**config.mk**
```make
export PLATFORM = ihp-sg13g2
export DESIGN_NAME = mem_access_stage
export DESIGN_NICKNAME = d
export VERILOG_FILES = /design/src/rtl/mem_access_stage.sv
export SDC_FILE = /design/constraint.sdc
export NUM_CORES = 1
export LEC_CHECK = 0
export ABC_AREA = 0
export BUFFER_PORTS_ARGS = -buffer_cell sg13g2_buf_2
export CAP_MARGIN = 40
export CORE_MARGIN = 30
export CORE_UTILIZATION = 40
export DETAILED_ROUTE_END_ITERATION = 8
export PLACE_DENSITY_LB_ADDON = 0.12
export SLEW_MARGIN = 20
export SYNTH_ARGS = -nofsm -noshare
export SYNTH_HDL_FRONTEND = slang
export SYNTH_SLANG_ARGS = --single-unit
```
**constraint.sdc**
```tcl
create_clock -name clock -period 1.3 [get_ports clock]
set_input_delay 0.26 -clock clock [delete_from_list [all_inputs] [get_ports clock]]
set_output_delay 0.26 -clock clock [all_outputs]
set_load 0.05 [all_outputs]
```
**src/rtl/mem_access_stage.sv**
```systemverilog
// -----------------------------------------------------------------------------
// mem_access_stage
//
// Data-memory access stage that sits behind the instruction controller and ALU.
// Non-memory instructions are passed straight through to a registered
// writeback beat (1 instruction per cycle, 1-cycle latency). Loads and stores
// run a request/acknowledge transaction with data memory. The stage stalls
// upstream (in_ready low) while that transaction is outstanding, and abandons
// it after TIMEOUT cycles without an acknowledge.
//
// Ports
//   clock, reset            rising-edge clock, asynchronous active-low reset
//   in_valid / in_ready     upstream handshake; in_ready low means stall
//   alu_result, store_data  address (lw/sw) or result, and store data
//   ctrl_ram_we, ctrl_read_ram, ctrl_reg_we, rd
//                           controller decisions and destination register
//   mem_req/we/addr/wdata   data-memory request, held until mem_ack
//   mem_ack, mem_rdata      memory completion and load data
//   wb_valid/reg_we/rd/data one-cycle writeback beat per accepted instruction
//   err_range, err_timeout  sticky error flags, cleared only by reset
// -----------------------------------------------------------------------------
module mem_access_stage #(
    parameter int ADDR_WIDTH = 12,
    parameter int TIMEOUT    = 255
) (
    input  logic                  clock,
    input  logic                  reset,
    input  logic                  in_valid,
    output logic                  in_ready,
    input  logic [31:0]           alu_result,
    input  logic [31:0]           store_data,
    input  logic                  ctrl_ram_we,
    input  logic                  ctrl_read_ram,
    input  logic                  ctrl_reg_we,
    input  logic [4:0]            rd,
    output logic                  mem_req,
    output logic                  mem_we,
    output logic [ADDR_WIDTH-1:0] mem_addr,
    output logic [31:0]           mem_wdata,
    input  logic                  mem_ack,
    input  logic [31:0]           mem_rdata,
    output logic                  wb_valid,
    output logic                  wb_reg_we,
    output logic [4:0]            wb_rd,
    output logic [31:0]           wb_data,
    output logic                  err_range,
    output logic                  err_timeout
);

    typedef enum logic [0:0] {
        ST_IDLE = 1'b0,
        ST_REQ  = 1'b1
    } state_t;

    // The counter only has to reach TIMEOUT-1, and TIMEOUT is at most 65535.
    localparam int              CNT_W    = 16;
    localparam logic [CNT_W-1:0] CNT_LAST = CNT_W'(TIMEOUT - 1);

    state_t                  state_q,       state_d;
    logic [CNT_W-1:0]        cnt_q,         cnt_d;
    logic                    mem_req_q,     mem_req_d;
    logic                    mem_we_q,      mem_we_d;
    logic [ADDR_WIDTH-1:0]   mem_addr_q,    mem_addr_d;
    logic [31:0]             mem_wdata_q,   mem_wdata_d;
    logic [4:0]              req_rd_q,      req_rd_d;
    logic                    wb_valid_q,    wb_valid_d;
    logic                    wb_reg_we_q,   wb_reg_we_d;
    logic [4:0]              wb_rd_q,       wb_rd_d;
    logic [31:0]             wb_data_q,     wb_data_d;
    logic                    err_range_q,   err_range_d;
    logic                    err_timeout_q, err_timeout_d;

    logic                    is_mem_s;
    logic                    out_of_range_s;
    logic                    rd_nz_s;
    logic                    req_rd_nz_s;

    // Decode helpers for the instruction presented this cycle.
    always_comb begin
        // Both enables set is treated as a store; either one makes it a memory op.
        is_mem_s       = ctrl_ram_we | ctrl_read_ram;
        // Any address bit above the memory's word-address range is an error.
        out_of_range_s = ((alu_result >> ADDR_WIDTH) != 32'd0);
        rd_nz_s        = (rd != 5'd0);
        req_rd_nz_s    = (req_rd_q != 5'd0);
    end

    // Next-state and next-output logic for the IDLE/REQ controller.
    always_comb begin
        state_d       = state_q;
        cnt_d         = cnt_q;
        mem_req_d     = mem_req_q;
        mem_we_d      = mem_we_q;
        mem_addr_d    = mem_addr_q;
        mem_wdata_d   = mem_wdata_q;
        req_rd_d      = req_rd_q;
        wb_valid_d    = 1'b0;
        wb_reg_we_d   = 1'b0;
        wb_rd_d       = wb_rd_q;
        wb_data_d     = wb_data_q;
        err_range_d   = err_range_q;
        err_timeout_d = err_timeout_q;

        case (state_q)
            ST_IDLE: begin
                if (in_valid) begin
                    if (!is_mem_s) begin
                        // Plain ALU result: straight to writeback.
                        wb_valid_d  = 1'b1;
                        wb_reg_we_d = ctrl_reg_we & rd_nz_s;
                        wb_rd_d     = rd;
                        wb_data_d   = alu_result;
                    end else if (out_of_range_s) begin
                        // Bad address: no memory request, retire with no write.
                        err_range_d = 1'b1;
                        wb_valid_d  = 1'b1;
                        wb_reg_we_d = 1'b0;
                        wb_rd_d     = rd;
                        wb_data_d   = 32'd0;
                    end else begin
                        state_d     = ST_REQ;
                        cnt_d       = {CNT_W{1'b0}};
                        mem_req_d   = 1'b1;
                        mem_we_d    = ctrl_ram_we;
                        mem_addr_d  = alu_result[ADDR_WIDTH-1:0];
                        mem_wdata_d = ctrl_ram_we ? store_data : 32'd0;
                        req_rd_d    = rd;
                    end
                end else begin
                    wb_valid_d = 1'b0;
                end
            end

            ST_REQ: begin
                // An ack on the final allowed cycle still wins over the timeout.
                if (mem_ack) begin
                    state_d    = ST_IDLE;
                    mem_req_d  = 1'b0;
                    wb_valid_d = 1'b1;
                    wb_rd_d    = req_rd_q;
                    if (mem_we_q) begin
                        wb_reg_we_d = 1'b0;
                        wb_data_d   = 32'd0;
                    end else begin
                        wb_reg_we_d = req_rd_nz_s;
                        wb_data_d   = mem_rdata;
                    end
                end else if (cnt_q == CNT_LAST) begin
                    state_d       = ST_IDLE;
                    mem_req_d     = 1'b0;
                    err_timeout_d = 1'b1;
                    wb_valid_d    = 1'b1;
                    wb_reg_we_d   = 1'b0;
                    wb_rd_d       = req_rd_q;
                    wb_data_d     = 32'd0;
                end else begin
                    cnt_d = cnt_q + 16'd1;
                end
            end

            default: begin
                state_d   = ST_IDLE;
                mem_req_d = 1'b0;
            end
        endcase
    end

    // State and output registers; reset drops any outstanding request at once.
    always_ff @(posedge clock or negedge reset) begin
        if (!reset) begin
            state_q       <= ST_IDLE;
            cnt_q         <= {CNT_W{1'b0}};
            mem_req_q     <= 1'b0;
            mem_we_q      <= 1'b0;
            mem_addr_q    <= {ADDR_WIDTH{1'b0}};
            mem_wdata_q   <= 32'd0;
            req_rd_q      <= 5'd0;
            wb_valid_q    <= 1'b0;
            wb_reg_we_q   <= 1'b0;
            wb_rd_q       <= 5'd0;
            wb_data_q     <= 32'd0;
            err_range_q   <= 1'b0;
            err_timeout_q <= 1'b0;
        end else begin
            state_q       <= state_d;
            cnt_q         <= cnt_d;
            mem_req_q     <= mem_req_d;
            mem_we_q      <= mem_we_d;
            mem_addr_q    <= mem_addr_d;
            mem_wdata_q   <= mem_wdata_d;
            req_rd_q      <= req_rd_d;
            wb_valid_q    <= wb_valid_d;
            wb_reg_we_q   <= wb_reg_we_d;
            wb_rd_q       <= wb_rd_d;
            wb_data_q     <= wb_data_d;
            err_range_q   <= err_range_d;
            err_timeout_q <= err_timeout_d;
        end
    end

    // Output drive straight from the registers.
    always_comb begin
        in_ready    = (state_q == ST_IDLE);
        mem_req     = mem_req_q;
        mem_we      = mem_we_q;
        mem_addr    = mem_addr_q;
        mem_wdata   = mem_wdata_q;
        wb_valid    = wb_valid_q;
        wb_reg_we   = wb_reg_we_q;
        wb_rd       = wb_rd_q;
        wb_data     = wb_data_q;
        err_range   = err_range_q;
        err_timeout = err_timeout_q;
    end

endmodule
```
# Word level (Yosys, flattened, before mapping)
# Index checks and enable logic that the tools add are counted.
[op_classes]
n_reduce_logical = 9
bitwise_logic = 5
add_sub_neg = 1
muxes = 43
n_eq_ne = 8
[op_table]
columns = ["operator", "n"]
rows = [
  ["32-bit two-way mux", 7],
  ["16-bit two-way mux", 5],
  ["32-bit one-hot mux with 2 select lines", 1],
  ["16-bit one-hot mux with 2 select lines", 1],
  ["32-bit nonzero test", 1],
  ["5-bit two-way mux", 5],
  ["1-bit two-way mux", 19],
  ["16-bit by 1-bit adder with 16-bit output (second input constant)", 1],
  ["16-bit by 8-bit equality test with 1-bit output (second input constant)", 1],
  ["4-bit AND reduction", 3],
  ["5-bit one-hot mux with 2 select lines", 1],
  ["5-bit nonzero test", 2],
  ["2-bit != test (second input constant)", 4],
  ["1-bit one-hot mux with 2 select lines", 4],
  ["3-bit by 2-bit != test with 1-bit output (second input constant)", 2],
  ["3-bit AND reduction", 2],
  ["5-bit AND reduction", 1],
  ["1-bit NOT", 3],
  ["2-bit by 1-bit != test with 1-bit output (second input constant)", 1],
  ["1-bit bitwise AND", 1],
  ["1-bit OR", 1],
]
[word_totals]
ff_bits = 109
word_cells = 79
out_inout_bits = 88

# Depth between registers and ports, before layout
# Gate-level depths: netlist of run 1.
[depth]
ltp_word = 5
mapped_depth = 9
ltp_nobuf = 5

# Worst setup path after synthesis of run 1
# No wires, ideal clock.
[synth_timing]
path_type = "register -> register"
start = "register cnt_q[5]"
end = "register wb_data_q[10] (netlist: wb_data[10])"
slack_ns = 0.055
setup_time_ns = 0.123
period_less_slack_ns = 1.245
t_arrival_ns = 1.121
path_stages_with_launch = 9
cell_sequence = "dfrbpq_1 and4_1 buf_4 and2_2 a21oi_2 nor3_2 buf_8 buf_16 mux2_1"
[synth_via]
elab_chain_len = 3
[synth_lines]
columns = ["element", "line", "text"]
rows = [
  ["from (decl)", "60", "logic [CNT_W-1:0] cnt_q, cnt_d;"],
  ["from (signal assigned)", "172", "cnt_q <= {CNT_W{1'b0}};"],
  ["from (signal assigned)", "186", "cnt_q <= cnt_d;"],
  ["16-bit by 8-bit equality test with 1-bit output", "148", "end else if (cnt_q == CNT_LAST) begin"],
  ["3-bit by 2-bit != test with 1-bit output (no line)", "-", ""],
  ["3-bit AND reduction (no line)", "-", ""],
  ["to (signal assigned)", "195", "wb_data_q <= wb_data_d;"],
  ["to (decl)", "69", "logic [31:0] wb_data_q, wb_data_d;"],
]
# Every way passes these cells.
# A chain may end at the register's enable or synchronous reset.

# Final worst setup path of run 1
[layout_timing]
start = "input port alu_result[19]"
end = "register mem_wdata_q[20] (netlist: mem_wdata[20])"
[layout_via]
elab_chain_len = 3
[layout_lines]
columns = ["element", "line", "text"]
rows = [
  ["from (decl)", "30", "input logic [31:0] alu_result,"],
  ["32-bit nonzero test", "83", "out_of_range_s = ((alu_result >> ADDR_WIDTH) != 32'd0);"],
  ["1-bit NOT (no line)", "-", ""],
  ["4-bit AND reduction (no line)", "-", ""],
  ["to (signal assigned)", "190", "mem_wdata_q <= mem_wdata_d;"],
  ["to (decl)", "64", "logic [31:0] mem_wdata_q, mem_wdata_d;"],
]
# Every way passes these cells.

==> run summary, run 1 <==
Post-synth cell types -> 33
H-tree depth -> 4
Max-slew violations -> 0
Syn Area/Cell -> 18.8 µm²
Clock sinks -> 109
Leakage power -> 776 nW
Worst hold path class -> in -> reg
Crit-path slowest cell -> nor4_2
Routed Antenna Nets -> 0
Post-synth net total -> 621
Vias in the first global route -> 4,944
Filler Cells Inserted -> 1,362
Total gr overflow -> 0
Maximum fanout along the worst path -> 8
Initial antenna violation count -> 0
Core area -> 24,000 µm²
Pre-CTS setup slack -> -0.435 ns
Num CTS Buffers -> 17
# Taps -> 0
Critical-path cell list -> buf_2, nor4_2, nand3_1, buf_4, nor3_2, buf_8, buf_16, buf_4, buf_8, nand3_1, o21ai_1
Clock Latency Late Sink -> 0.30 ns
Pwr Density -> 598 nW/µm²
Worst Setup End Kind -> flip-flop
Post-synthesis sequential area ratio -> 0.554
First-pass GRT wire length -> 36,000 µm
Initial Util -> 0.401
GRT Overall Usage -> 0.0714
Clk buf depth -> 2
Final net count -> 928
Final Core Density -> 0.542
Seq cells post-synth -> 109
Period utilisation layout -> 0.950
Number of port buffers -> 195
Row count -> 41
Clk root buf -> buf_8
Die area -> 46,400 µm²
Largest net degree at the start of global routing -> 17
Syn Inst Count -> 513
Die extent in x -> 215 µm
Area Overhead vs Synth -> 34.9%
Fin crit period -> 1.24 ns
DR WL/cell -> 30.2 µm
Final setup margin -> 0.0647 ns
FMAX -> 810 MHz
Least-Margin Pin Slew -> 0.236 ns
Crit path arrival time -> 1.41 ns
Final hold vios -> 0
DR vias/cell -> 5.59
Worst endpoint required time -> 1.47 ns
TritonRoute pass-1 iters -> 4
Rel. slew slack -> 0.906
Max-fanout violation count -> 1
Share of cells above drive strength 1 -> 0.335
Path type of the worst setup path -> in -> reg
Peak supply drop -> 5.31 mV
DR iter-0 viols -> 161
IO Count -> 196
ANT cells -> 0
DR DRC count -> 0
Post-Syn Area -> 9650 µm²
Setup_tns -> 0 ns
# setup viols final -> 0
Die height -> 215 µm
GPL Wtd Cong -> 0.601
Ys Warns -> 1
Detail Placement HPWL -> 20,900 µm
CP peak stage delay -> 0.17 ns
Routed WL -> 24,800 µm
Startpoint types -> input port
Status -> complete, but fails checks
CTS tree -> done
Failing checks -> fanout limit
Cell Area, Placed -> 12,100 µm²
Clock slew at reported path FFs -> 0.03 ns
Design area -> 13,000 µm²
Max cap viols -> 0
Vias -> 4,588
Worst clock skew -> 0.00306 ns
==> worst max-delay path, delay by kind of cell <==
kind	cells	cell delay [ns]
compound gates	1	0.06
buf+inv	6	0.56
simple gates	4	0.52
==> what timing repair did <==
item	4_1_cts	5_1_grt
setup endpoints to repair	45	38
gates resized for setup	5	6
setup buffers	2	5
hold buffers	0	0
cloned	0	0
pin swaps	1	7
==> where the power goes <==
part	switching (mW)	total (mW)	internal, mW
combinational	0.315	0.547	0.232
sequential	0.0247	4.45	4.43
clock	0.937	2.79	1.85
total	1.28	7.79	6.51
==> cell type report <==
cell class / count / area (µm²) / area share
multi-input cells: 288 / 3350 / 0.257
repair buffers: 327 / 3140 / 0.241
inverters: 77 / 421 / 0.0323
flip-flops and latches: 109 / 5340 / 0.410
clock inverters: 3 / 16.3 / 0.00125
clock buffers: 17 / 749 / 0.0576
==> cell usage after synthesis <==
cell type | n | share of area
nor2_1 | 16 | 0.012
nand2_1 | 11 | 0.0083
buf_2 | 7 | 0.0066
buf_8 | 6 | 0.015
or2_1 | 4 | 0.0038
nand4_1 | 4 | 0.0045
a21oi_1 | 11 | 0.010
buf_16 | 3 | 0.014
nor3_2 | 3 | 0.0051
nand2b_1 | 2 | 0.0019
and3_2 | 1 | 0.0013
a21oi_2 | 1 | 0.0015
o21ai_1 | 43 | 0.040
nor2b_1 | 6 | 0.0056
and2_1 | 6 | 0.0056
and4_1 | 8 | 0.012
nand3_1 | 39 | 0.037
nor4_2 | 4 | 0.0090
or3_1 | 5 | 0.0066
or4_1 | 1 | 0.0015
nor3_1 | 9 | 0.0085
nand3b_1 | 7 | 0.0092
nor4_1 | 7 | 0.0079
dfrbpq_1 | 109 | 0.55
buf_4 | 8 | 0.012
mux2_1 | 50 | 0.094
nor2b_2 | 1 | 0.0013
a22oi_1 | 39 | 0.044
and2_2 | 1 | 0.0011
buf_1 | 15 | 0.011
a21o_1 | 8 | 0.011
inv_1 | 77 | 0.043
a221oi_1 | 1 | 0.0015
==> metal layers <==
metal	track usage	routed length, µm	up-vias
Metal5	0	0	-
Metal3	0.115	11100	69
Metal2	0.178	13400	2042
Metal1	-	-	2477
Metal4	0	352	0
==> placed cells by master (no fill, tap or decap), drive strengths merged <==
master and n:
buf 344, dfrbpq 109, inv 80, mux2 50, o21ai 43, nand3 39, a22oi 39, nor2 16
a21oi 12, nor3 12, nand2 11, nor4 11, and4 8, a21o 8, nand3b 7, nor2b 7
and2 7, or3 5, or2 4, nand4 4, nand2b 2, or4 1, and3 1, a221oi 1
==> cells by family (layout without fill, tap and decap cells) <==
logic type / Yosys count / after routing / share of synthesized area
buffers and inverters: 116 / 424 / 0.102
AOI/OAI and AO/OA: 103 / 103 / 0.108
and+or+nand+nor: 135 / 135 / 0.142
muxes: 50 / 50 / 0.0941
DFF: 109 / 109 / 0.554
==> stage by stage <==
step	std cells	hold WS, ns	power (mW)
after floorplan	513	0.279	4.75
after global placement	795	0.274	5.03
after detailed placement	796	0.273	5.03
after CTS	817	0.107	7.84
after global routing	821	0.106	7.99
final	821	0.127	7.79
==> worst paths after layout <==
path | startpoint | end | slack, ns | depth (start not counted)
worst max-delay path | alu_result[19] | mem_wdata[20]$_DFFE_PN0P_ | 0.06 | 11
worst min-delay path | store_data[27] | mem_wdata[27]$_DFFE_PN0P_ | 0.13 | 3
worst max register to register | cnt_q[5]$_DFFE_PN0P_ | wb_data[1]$_DFFE_PN0P_ | 0.08 | 7
worst min register to register | err_range$_DFFE_PN0P_ | err_range$_DFFE_PN0P_ | 0.28 | 2
max in group asynchronous | reset | wb_data[18]$_DFFE_PN0P_ | 0.63 | 3
min in group asynchronous | reset | mem_wdata[20]$_DFFE_PN0P_ | 0.33 | 2
==> registers in the layout, summed over array words and instances (netlist names) <==
| signal | flops |
|---|---|
| wb_valid | 1 |
| wb_reg_we | 1 |
| wb_data | 32 |
| req_rd_q | 5 |
| mem_req | 1 |
| mem_addr | 12 |
| err_timeout | 1 |
| wb_rd | 5 |
| mem_wdata | 32 |
| state_q | 1 |
| err_range | 1 |
| cnt_q | 16 |
| mem_we | 1 |
(Power assumes the default switching activity.)
==> run 2, diff against run 1 <==
--- a/config.mk
+++ b/config.mk
@@ -9,7 +9,7 @@
 export BUFFER_PORTS_ARGS = -buffer_cell sg13g2_buf_2
 export CAP_MARGIN = 40
 export CORE_MARGIN = 30
-export CORE_UTILIZATION = 40
+export CORE_UTILIZATION = 30
 export DETAILED_ROUTE_END_ITERATION = 8
 export PLACE_DENSITY_LB_ADDON = 0.12
 export SLEW_MARGIN = 20
==> run summary, run 2 (synthesized netlist as in run 1, its figures left out) <==
TritonRoute pass-1 iters -> 4 (unchanged)
Worst hold path class -> in -> reg (unchanged)
Max-slew violations -> 0 (unchanged)
Clock sinks -> 109 (unchanged)
Path type of the worst setup path -> in -> reg (unchanged)
Area Overhead vs Synth -> 36.0% (was 34.9%)
H-tree depth -> 4 (unchanged)
First-pass GRT wire length -> 37,900 µm (was 36,000 µm)
Pwr Density -> 595 nW/µm² (was 598 nW/µm²)
Crit path arrival time -> 1.42 ns (was 1.41 ns)
CP Buf/Inv Count -> 6 (unchanged)
Clk root buf -> buf_8 (unchanged)
Commonest cells after routing, fill and taps aside -> buf_2, dfrbpq_1, buf_1, inv_1, mux2_1 (unchanged)
Largest net degree at the start of global routing -> 17 (unchanged)
Max cap viols -> 0 (unchanged)
# setup viols final -> 0 (unchanged)
Number of port buffers -> 195 (unchanged)
ANT cells -> 0 (unchanged)
Detail Placement HPWL -> 22,000 µm (was 20,900 µm)
DR WL/cell -> 32.0 µm (was 30.2 µm)
Commonest non-fill, non-tap cell in the layout -> buf_2 (unchanged)
CP peak stage delay -> 0.22 ns (was 0.17 ns)
Final net count -> 930 (was 928)
IO Count -> 196 (unchanged)
Routed Antenna Nets -> 0 (unchanged)
Setup_tns -> 0 ns (unchanged)
Failing checks -> fanout limit (unchanged)
GPL Wtd Cong -> 0.568 (was 0.601)
Peak supply drop -> 14.8 mV (was 5.31 mV)
RSZ-0062 raised after global routing -> no
Worst endpoint required time -> 1.48 ns (was 1.47 ns)
Status -> complete, but fails checks (unchanged)
Clk buf depth -> 2 (unchanged)
Critical-path cell list -> buf_2, nor4_1, buf_2, nand2_2, nor3_2, buf_8, buf_4, buf_16, buf_16, mux2_1 (was buf_2, nor4_2, nand3_1, buf_4, nor3_2, buf_8, buf_16, buf_4, buf_8, nand3_1, o21ai_1)
Fraction of power consumed by combinational cells -> 0.071 (was 0.070)
Die height -> 239 µm (was 215 µm)
DR vias/cell -> 5.68 (was 5.59)
Period utilisation layout -> 0.951 (was 0.950)
Row count -> 47 (was 41)
Switching pwr -> 1.29 mW (was 1.28 mW)
Kind of cell adding the most delay to the critical path -> buffers and inverters (unchanged)
FMAX -> 809 MHz (was 810 MHz)
Worst Setup End Kind -> flip-flop (unchanged)
Routed WL -> 26,400 µm (was 24,800 µm)
Maximum fanout along the worst path -> 8 (unchanged)
Final hold vios -> 0 (unchanged)
Total gr overflow -> 0 (unchanged)
Vias in the first global route -> 4,991 (was 4,944)
DR iter-0 viols -> 255 (was 161)
CTS Hold Bufs -> 0 (unchanged)
Fin crit period -> 1.24 ns (about the same)
Switch share -> 0.166 (was 0.164)
Core area -> 31,800 µm² (was 24,000 µm²)
Startpoint types -> input port (unchanged)
Die extent in x -> 239 µm (was 215 µm)
Vias -> 4,674 (was 4,588)
Max-fanout violation count -> 1 (unchanged)
Leakage power -> 1260 nW (was 776 nW)
Sequential Power Share -> 0.570 (was 0.572)
Die area -> 57,300 µm² (was 46,400 µm²)
Initial Util -> 0.303 (was 0.401)
Worst clock skew -> 0.00628 ns (was 0.00306 ns)
CTS tree -> done (unchanged)
GRT Overall Usage -> 0.0602 (was 0.0714)
Clock Latency Late Sink -> 0.30 ns (about the same)
Clk pwr share -> 0.359 (was 0.358)
Rel. slew slack -> 0.912 (was 0.906)
Num CTS Buffers -> 17 (unchanged)
Hold Slack -> 0.130 ns (was 0.127 ns)
Filler Cells Inserted -> 1,967 (was 1,362)
DR DRC count -> 0 (unchanged)
Initial antenna violation count -> 0 (unchanged)
# Taps -> 0 (unchanged)
Crit-path slowest cell -> nor4_1 (was nor4_2)
Internal power -> 6.51 mW (about the same)
Clock slew at reported path FFs -> 0.03 ns (about the same)
Share of cells above drive strength 1 -> 0.339 (was 0.335)
Least-Margin Pin Slew -> 0.220 ns (was 0.236 ns)
## run 2: changes by cell type in the layout (fill, tap and decap cells not counted), moves of 2 or more
cell    before  now
buf_16      17   19
buf_1       86   82
buf_8       17   19
buf_4       11    8
buf_2      213  218
## run 2: final cells by class
| type | count | area [µm²] | share of cell area |
|---|---|---|---|
| clock buffer | 17 | 749 | 0.0571 |
| timing repair buffer | 329 | 3250 | 0.248 |
| inverter | 77 | 419 | 0.0319 |
| multi-input combinational | 288 | 3350 | 0.255 |
| sequential | 109 | 5340 | 0.407 |
| clock inverter | 3 | 16.3 | 0.00124 |
## run 2: path summary, 6_finish.rpt
check	startpoint	to	slack, ns	cells after the start
max	alu_result[27]	mem_addr[5]$_DFFE_PN0P_	0.06	10
min	store_data[5]	mem_wdata[5]$_DFFE_PN0P_	0.13	3
max reg2reg	state_q$_DFF_PN0_	mem_addr[5]$_DFFE_PN0P_	0.09	9
min reg2reg	err_timeout$_DFFE_PN0P_	err_timeout$_DFFE_PN0P_	0.28	1
max in group asynchronous	reset	mem_wdata[8]$_DFFE_PN0P_	0.65	4
min in group asynchronous	reset	mem_addr[5]$_DFFE_PN0P_	0.21	1
## run 2: routing by layer
metal   up-vias  track usage  share of wire  routed length, µm
Metal5        -            0              0                  0
Metal4        0      0.00120          0.024                622
Metal3       76       0.0945           0.43              11300
Metal2     2128        0.151           0.55              14500
Metal1     2470            -              -                  -
## run 2: timing repair
action | 4_1_cts | 5_1_grt
pin swaps | 2 | 12
gates resized for setup | 5 | 10
cloned | 0 | 0
setup buffers | 1 | 8
endpoints found under the setup margin | 44 | 15
## run 2: power by group through the flow
| stage | logic, mW | registers, mW | clock network, mW |
|---|---|---|---|
| 6_report | 0.552 | 4.45 | 2.80 |
| 5_1_grt | 0.595 | 4.46 | 3.01 |
| 4_1_cts | 0.560 | 4.45 | 2.88 |
| 3_5_place_dp | 0.555 | 4.49 | 0 |
| 3_3_place_gp | 0.547 | 4.49 | 0 |
| 2_1_floorplan | 0.138 | 4.61 | 0 |
## run 2: stage by stage
stage               power [mW]  setup slack (ns)  instance area [µm²]  instances  utilization
finish                    7.81            0.0635                13100        823        0.413
detailed placement        5.05            -0.385                12200        794        0.384
global placement          5.04            -0.246                12200        793        0.383
floorplan                 4.75            0.0554                 9650        513            -
global route              8.06           0.00105                13100        823        0.413
CTS                       7.90            0.0148                13000        815        0.409
## run 2: worst reg2reg max path, stage delays in order (launching register included)
cell and delay, ns:
dfrbpq_1 0.18, buf_4 0.09, nor2b_2 0.05, nand2b_1 0.11, nor3_2 0.13, buf_8 0.11
buf_4 0.11, buf_16 0.08, buf_16 0.07, mux2_1 0.16
==> run 3, diff against run 2 <==
--- a/config.mk
+++ b/config.mk
@@ -10,6 +10,7 @@
 export CAP_MARGIN = 40
 export CORE_MARGIN = 30
 export CORE_UTILIZATION = 30
+export CTS_BUF_LIST = sg13g2_buf_8
 export DETAILED_ROUTE_END_ITERATION = 8
 export PLACE_DENSITY_LB_ADDON = 0.12
 export SLEW_MARGIN = 20
==> run summary, run 3 (synthesized netlist as in run 1, its figures left out) <==
Path type of the worst setup path -> in -> reg (unchanged)
Metal3 Use GR -> 0.0946 (was 0.0945)
Fin crit period -> 1.21 ns (was 1.24 ns)
Kind of cell adding the most delay to the critical path -> simple AND/OR/NAND/NOR gates (was buffers and inverters)
Final Core Density -> 0.411 (was 0.413)
Row count -> 47 (unchanged)
Least-Margin Pin Slew -> 0.223 ns (was 0.220 ns)
# Taps -> 0 (unchanged)
FMAX -> 824 MHz (was 809 MHz)
DR DRC count -> 0 (unchanged)
Hold Slack -> 0.192 ns (was 0.130 ns)
CP peak stage delay -> 0.17 ns (was 0.22 ns)
Detail Placement HPWL -> 22,000 µm (unchanged)
Clock sinks -> 109 (unchanged)
Vias in the first global route -> 4,998 (was 4,991)
DR vias/cell -> 5.69 (was 5.68)
TritonRoute pass-1 iters -> 4 (unchanged)
DR WL/cell -> 32.3 µm (was 32.0 µm)
Commonest cells after routing, fill and taps aside -> buf_2, dfrbpq_1, buf_1, inv_1, mux2_1 (unchanged)
Global Route Metal2 Usage -> 0.150 (was 0.151)
Filler Cells Inserted -> 1,965 (was 1,967)
Crit path arrival time -> 1.33 ns (was 1.42 ns)
IO Count -> 196 (unchanged)
Worst hold path class -> in -> reg (unchanged)
Initial Util -> 0.303 (unchanged)
Vias -> 4,699 (was 4,674)
Total gr overflow -> 0 (unchanged)
Leakage power -> 1260 nW (about the same)
Internal power -> 5.63 mW (was 6.51 mW)
Max-slew violations -> 0 (unchanged)
GPL Wtd Cong -> 0.568 (unchanged)
Area Overhead vs Synth -> 35.6% (was 36.0%)
Rel. slew slack -> 0.911 (was 0.912)
Max-fanout violation count -> 1 (unchanged)
Routed WL -> 26,600 µm (was 26,400 µm)
Number of port buffers -> 195 (unchanged)
Metal4 Use GR -> 0.00173 (was 0.00120)
H-tree depth -> 4 (unchanged)
Clk buf depth -> 2 (unchanged)
Clk pwr share -> 0.260 (was 0.359)
Crit-path slowest cell -> nor4_2 (was nor4_1)
Peak supply drop -> 8.91 mV (was 14.8 mV)
Switching pwr -> 1.15 mW (was 1.29 mW)
Pwr Density -> 518 nW/µm² (was 595 nW/µm²)
Busiest grt layer -> Metal2 (unchanged)
Maximum fanout along the worst path -> 8 (unchanged)
Status -> complete, but fails checks (unchanged)
Commonest non-fill, non-tap cell in the layout -> buf_2 (unchanged)
Core area -> 31,800 µm² (unchanged)
Fraction of power consumed by combinational cells -> 0.084 (was 0.071)
Critical-path cell list -> buf_16, nor4_2, nand3_1, buf_4, buf_2, nor4_2, nor3_2, buf_8, buf_8, mux2_1 (was buf_2, nor4_1, buf_2, nand2_2, nor3_2, buf_8, buf_4, buf_16, buf_16, mux2_1)
Worst clock skew -> 0.00659 ns (was 0.00628 ns)
Clk root buf -> buf_8 (unchanged)
Share of cells above drive strength 1 -> 0.347 (was 0.339)
Total Power -> 6.78 mW (was 7.81 mW)
Clock Latency Late Sink -> 0.24 ns (was 0.30 ns)
Period utilisation layout -> 0.933 (was 0.951)
RSZ-0062 raised after global routing -> yes (was no)
DR iter-0 viols -> 262 (was 255)
Die area -> 57,300 µm² (unchanged)
Routed Antenna Nets -> 0 (unchanged)
Clock slew at reported path FFs -> 0.03 ns (about the same)
Final hold vios -> 0 (unchanged)
Die height -> 239 µm (unchanged)
Initial antenna violation count -> 0 (unchanged)
Final net count -> 933 (was 930)
Max cap viols -> 0 (unchanged)
Setup_tns -> 0 ns (unchanged)
ANT cells -> 0 (unchanged)
R2r worst-path depth -> 7 (was 9)
Hold Crit Depth -> 3 (unchanged)
First-pass GRT wire length -> 37,800 µm (was 37,900 µm)
Sequential Power Share -> 0.656 (was 0.570)
# setup viols final -> 0 (unchanged)
CP Buf/Inv Count -> 5 (was 6)
Worst endpoint required time -> 1.41 ns (was 1.48 ns)
Num CTS Buffers -> 17 (unchanged)
Worst Setup End Kind -> flip-flop (unchanged)
CTS tree -> done (unchanged)
Switch share -> 0.169 (was 0.166)
Largest net degree at the start of global routing -> 17 (unchanged)
GRT Overall Usage -> 0.0601 (was 0.0602)
Die extent in x -> 239 µm (unchanged)
Cell depth of the worst setup path -> 10 (unchanged)
Startpoint types -> input port (unchanged)
Failing checks -> fanout limit (unchanged)
==> run 3: cell types whose count changed in the layout (fill, tap and decap cells not counted) <==
cell,before,now
nor4_1,5,2
buf_16,19,9
nor3_2,3,5
buf_8,19,38
nor3_1,9,7
nor4_2,6,9
buf_4,8,2
==> run 3: path summary, 6_finish.rpt <==
kind                                         start  slack (ns)                       end
max                                 alu_result[13]        0.09    wb_data[9]$_DFFE_PN0P_
min                                  store_data[5]        0.19  mem_wdata[5]$_DFFE_PN0P_
max reg2reg                  cnt_q[10]$_DFFE_PN0P_        0.09    wb_data[9]$_DFFE_PN0P_
min reg2reg                err_timeout$_DFFE_PN0P_        0.28   err_timeout$_DFFE_PN0P_
max in group asynchronous                    reset        0.59  mem_wdata[8]$_DFFE_PN0P_
min in group asynchronous                    reset        0.27  mem_addr[10]$_DFFE_PN0P_
==> run 3: tightest hold or removal path: stages <==
cell and delay, ns:
buf_2 0.06, nand3_1 0.04, o21ai_1 0.04
==> run 3: stage by stage <==
step	std cells	setup slack [ns]	area, µm²
finish	826	0.0866	13100
global placement	793	-0.246	12200
floorplan	513	0.0554	9650
detailed placement	794	-0.385	12200
global route	826	-0.0199	13100
CTS	816	0.00407	12700
==> run 3: layout make-up <==
| class | instances | area, µm² | area share |
|---|---|---|---|
| repair buffers | 332 | 3510 | 0.268 |
| clock buffers | 17 | 401 | 0.0307 |
| multi-input cells | 288 | 3400 | 0.260 |
| flip-flops and latches | 109 | 5340 | 0.408 |
| inverters | 77 | 419 | 0.0320 |
| clock inverters | 3 | 16.3 | 0.00125 |
==> run 3: layer usage <==
metal,vias up,wire (µm)
Metal1,2477,-
Metal3,84,11400
Metal4,2,520
Metal5,-,1
Metal2,2136,14700
==> run 3: power groups by stage <==
stage	registers, mW	clock network, mW	logic (mW)
finish	4.45	1.76	0.566
global route	4.45	1.95	0.608
CTS	4.45	1.83	0.560
detailed placement	4.49	0	0.555
global placement	4.49	0	0.547
floorplan	4.61	0	0.138
==> run 3: timing repair <==
action                                  in CTS  in global routing
gates cloned                                 0                  0
setup buffers                                2                 11
hold buffers                                 0                  0
gates resized for setup                      5                 28
endpoints found under the setup margin      43                 45
pin swaps                                    2                 16
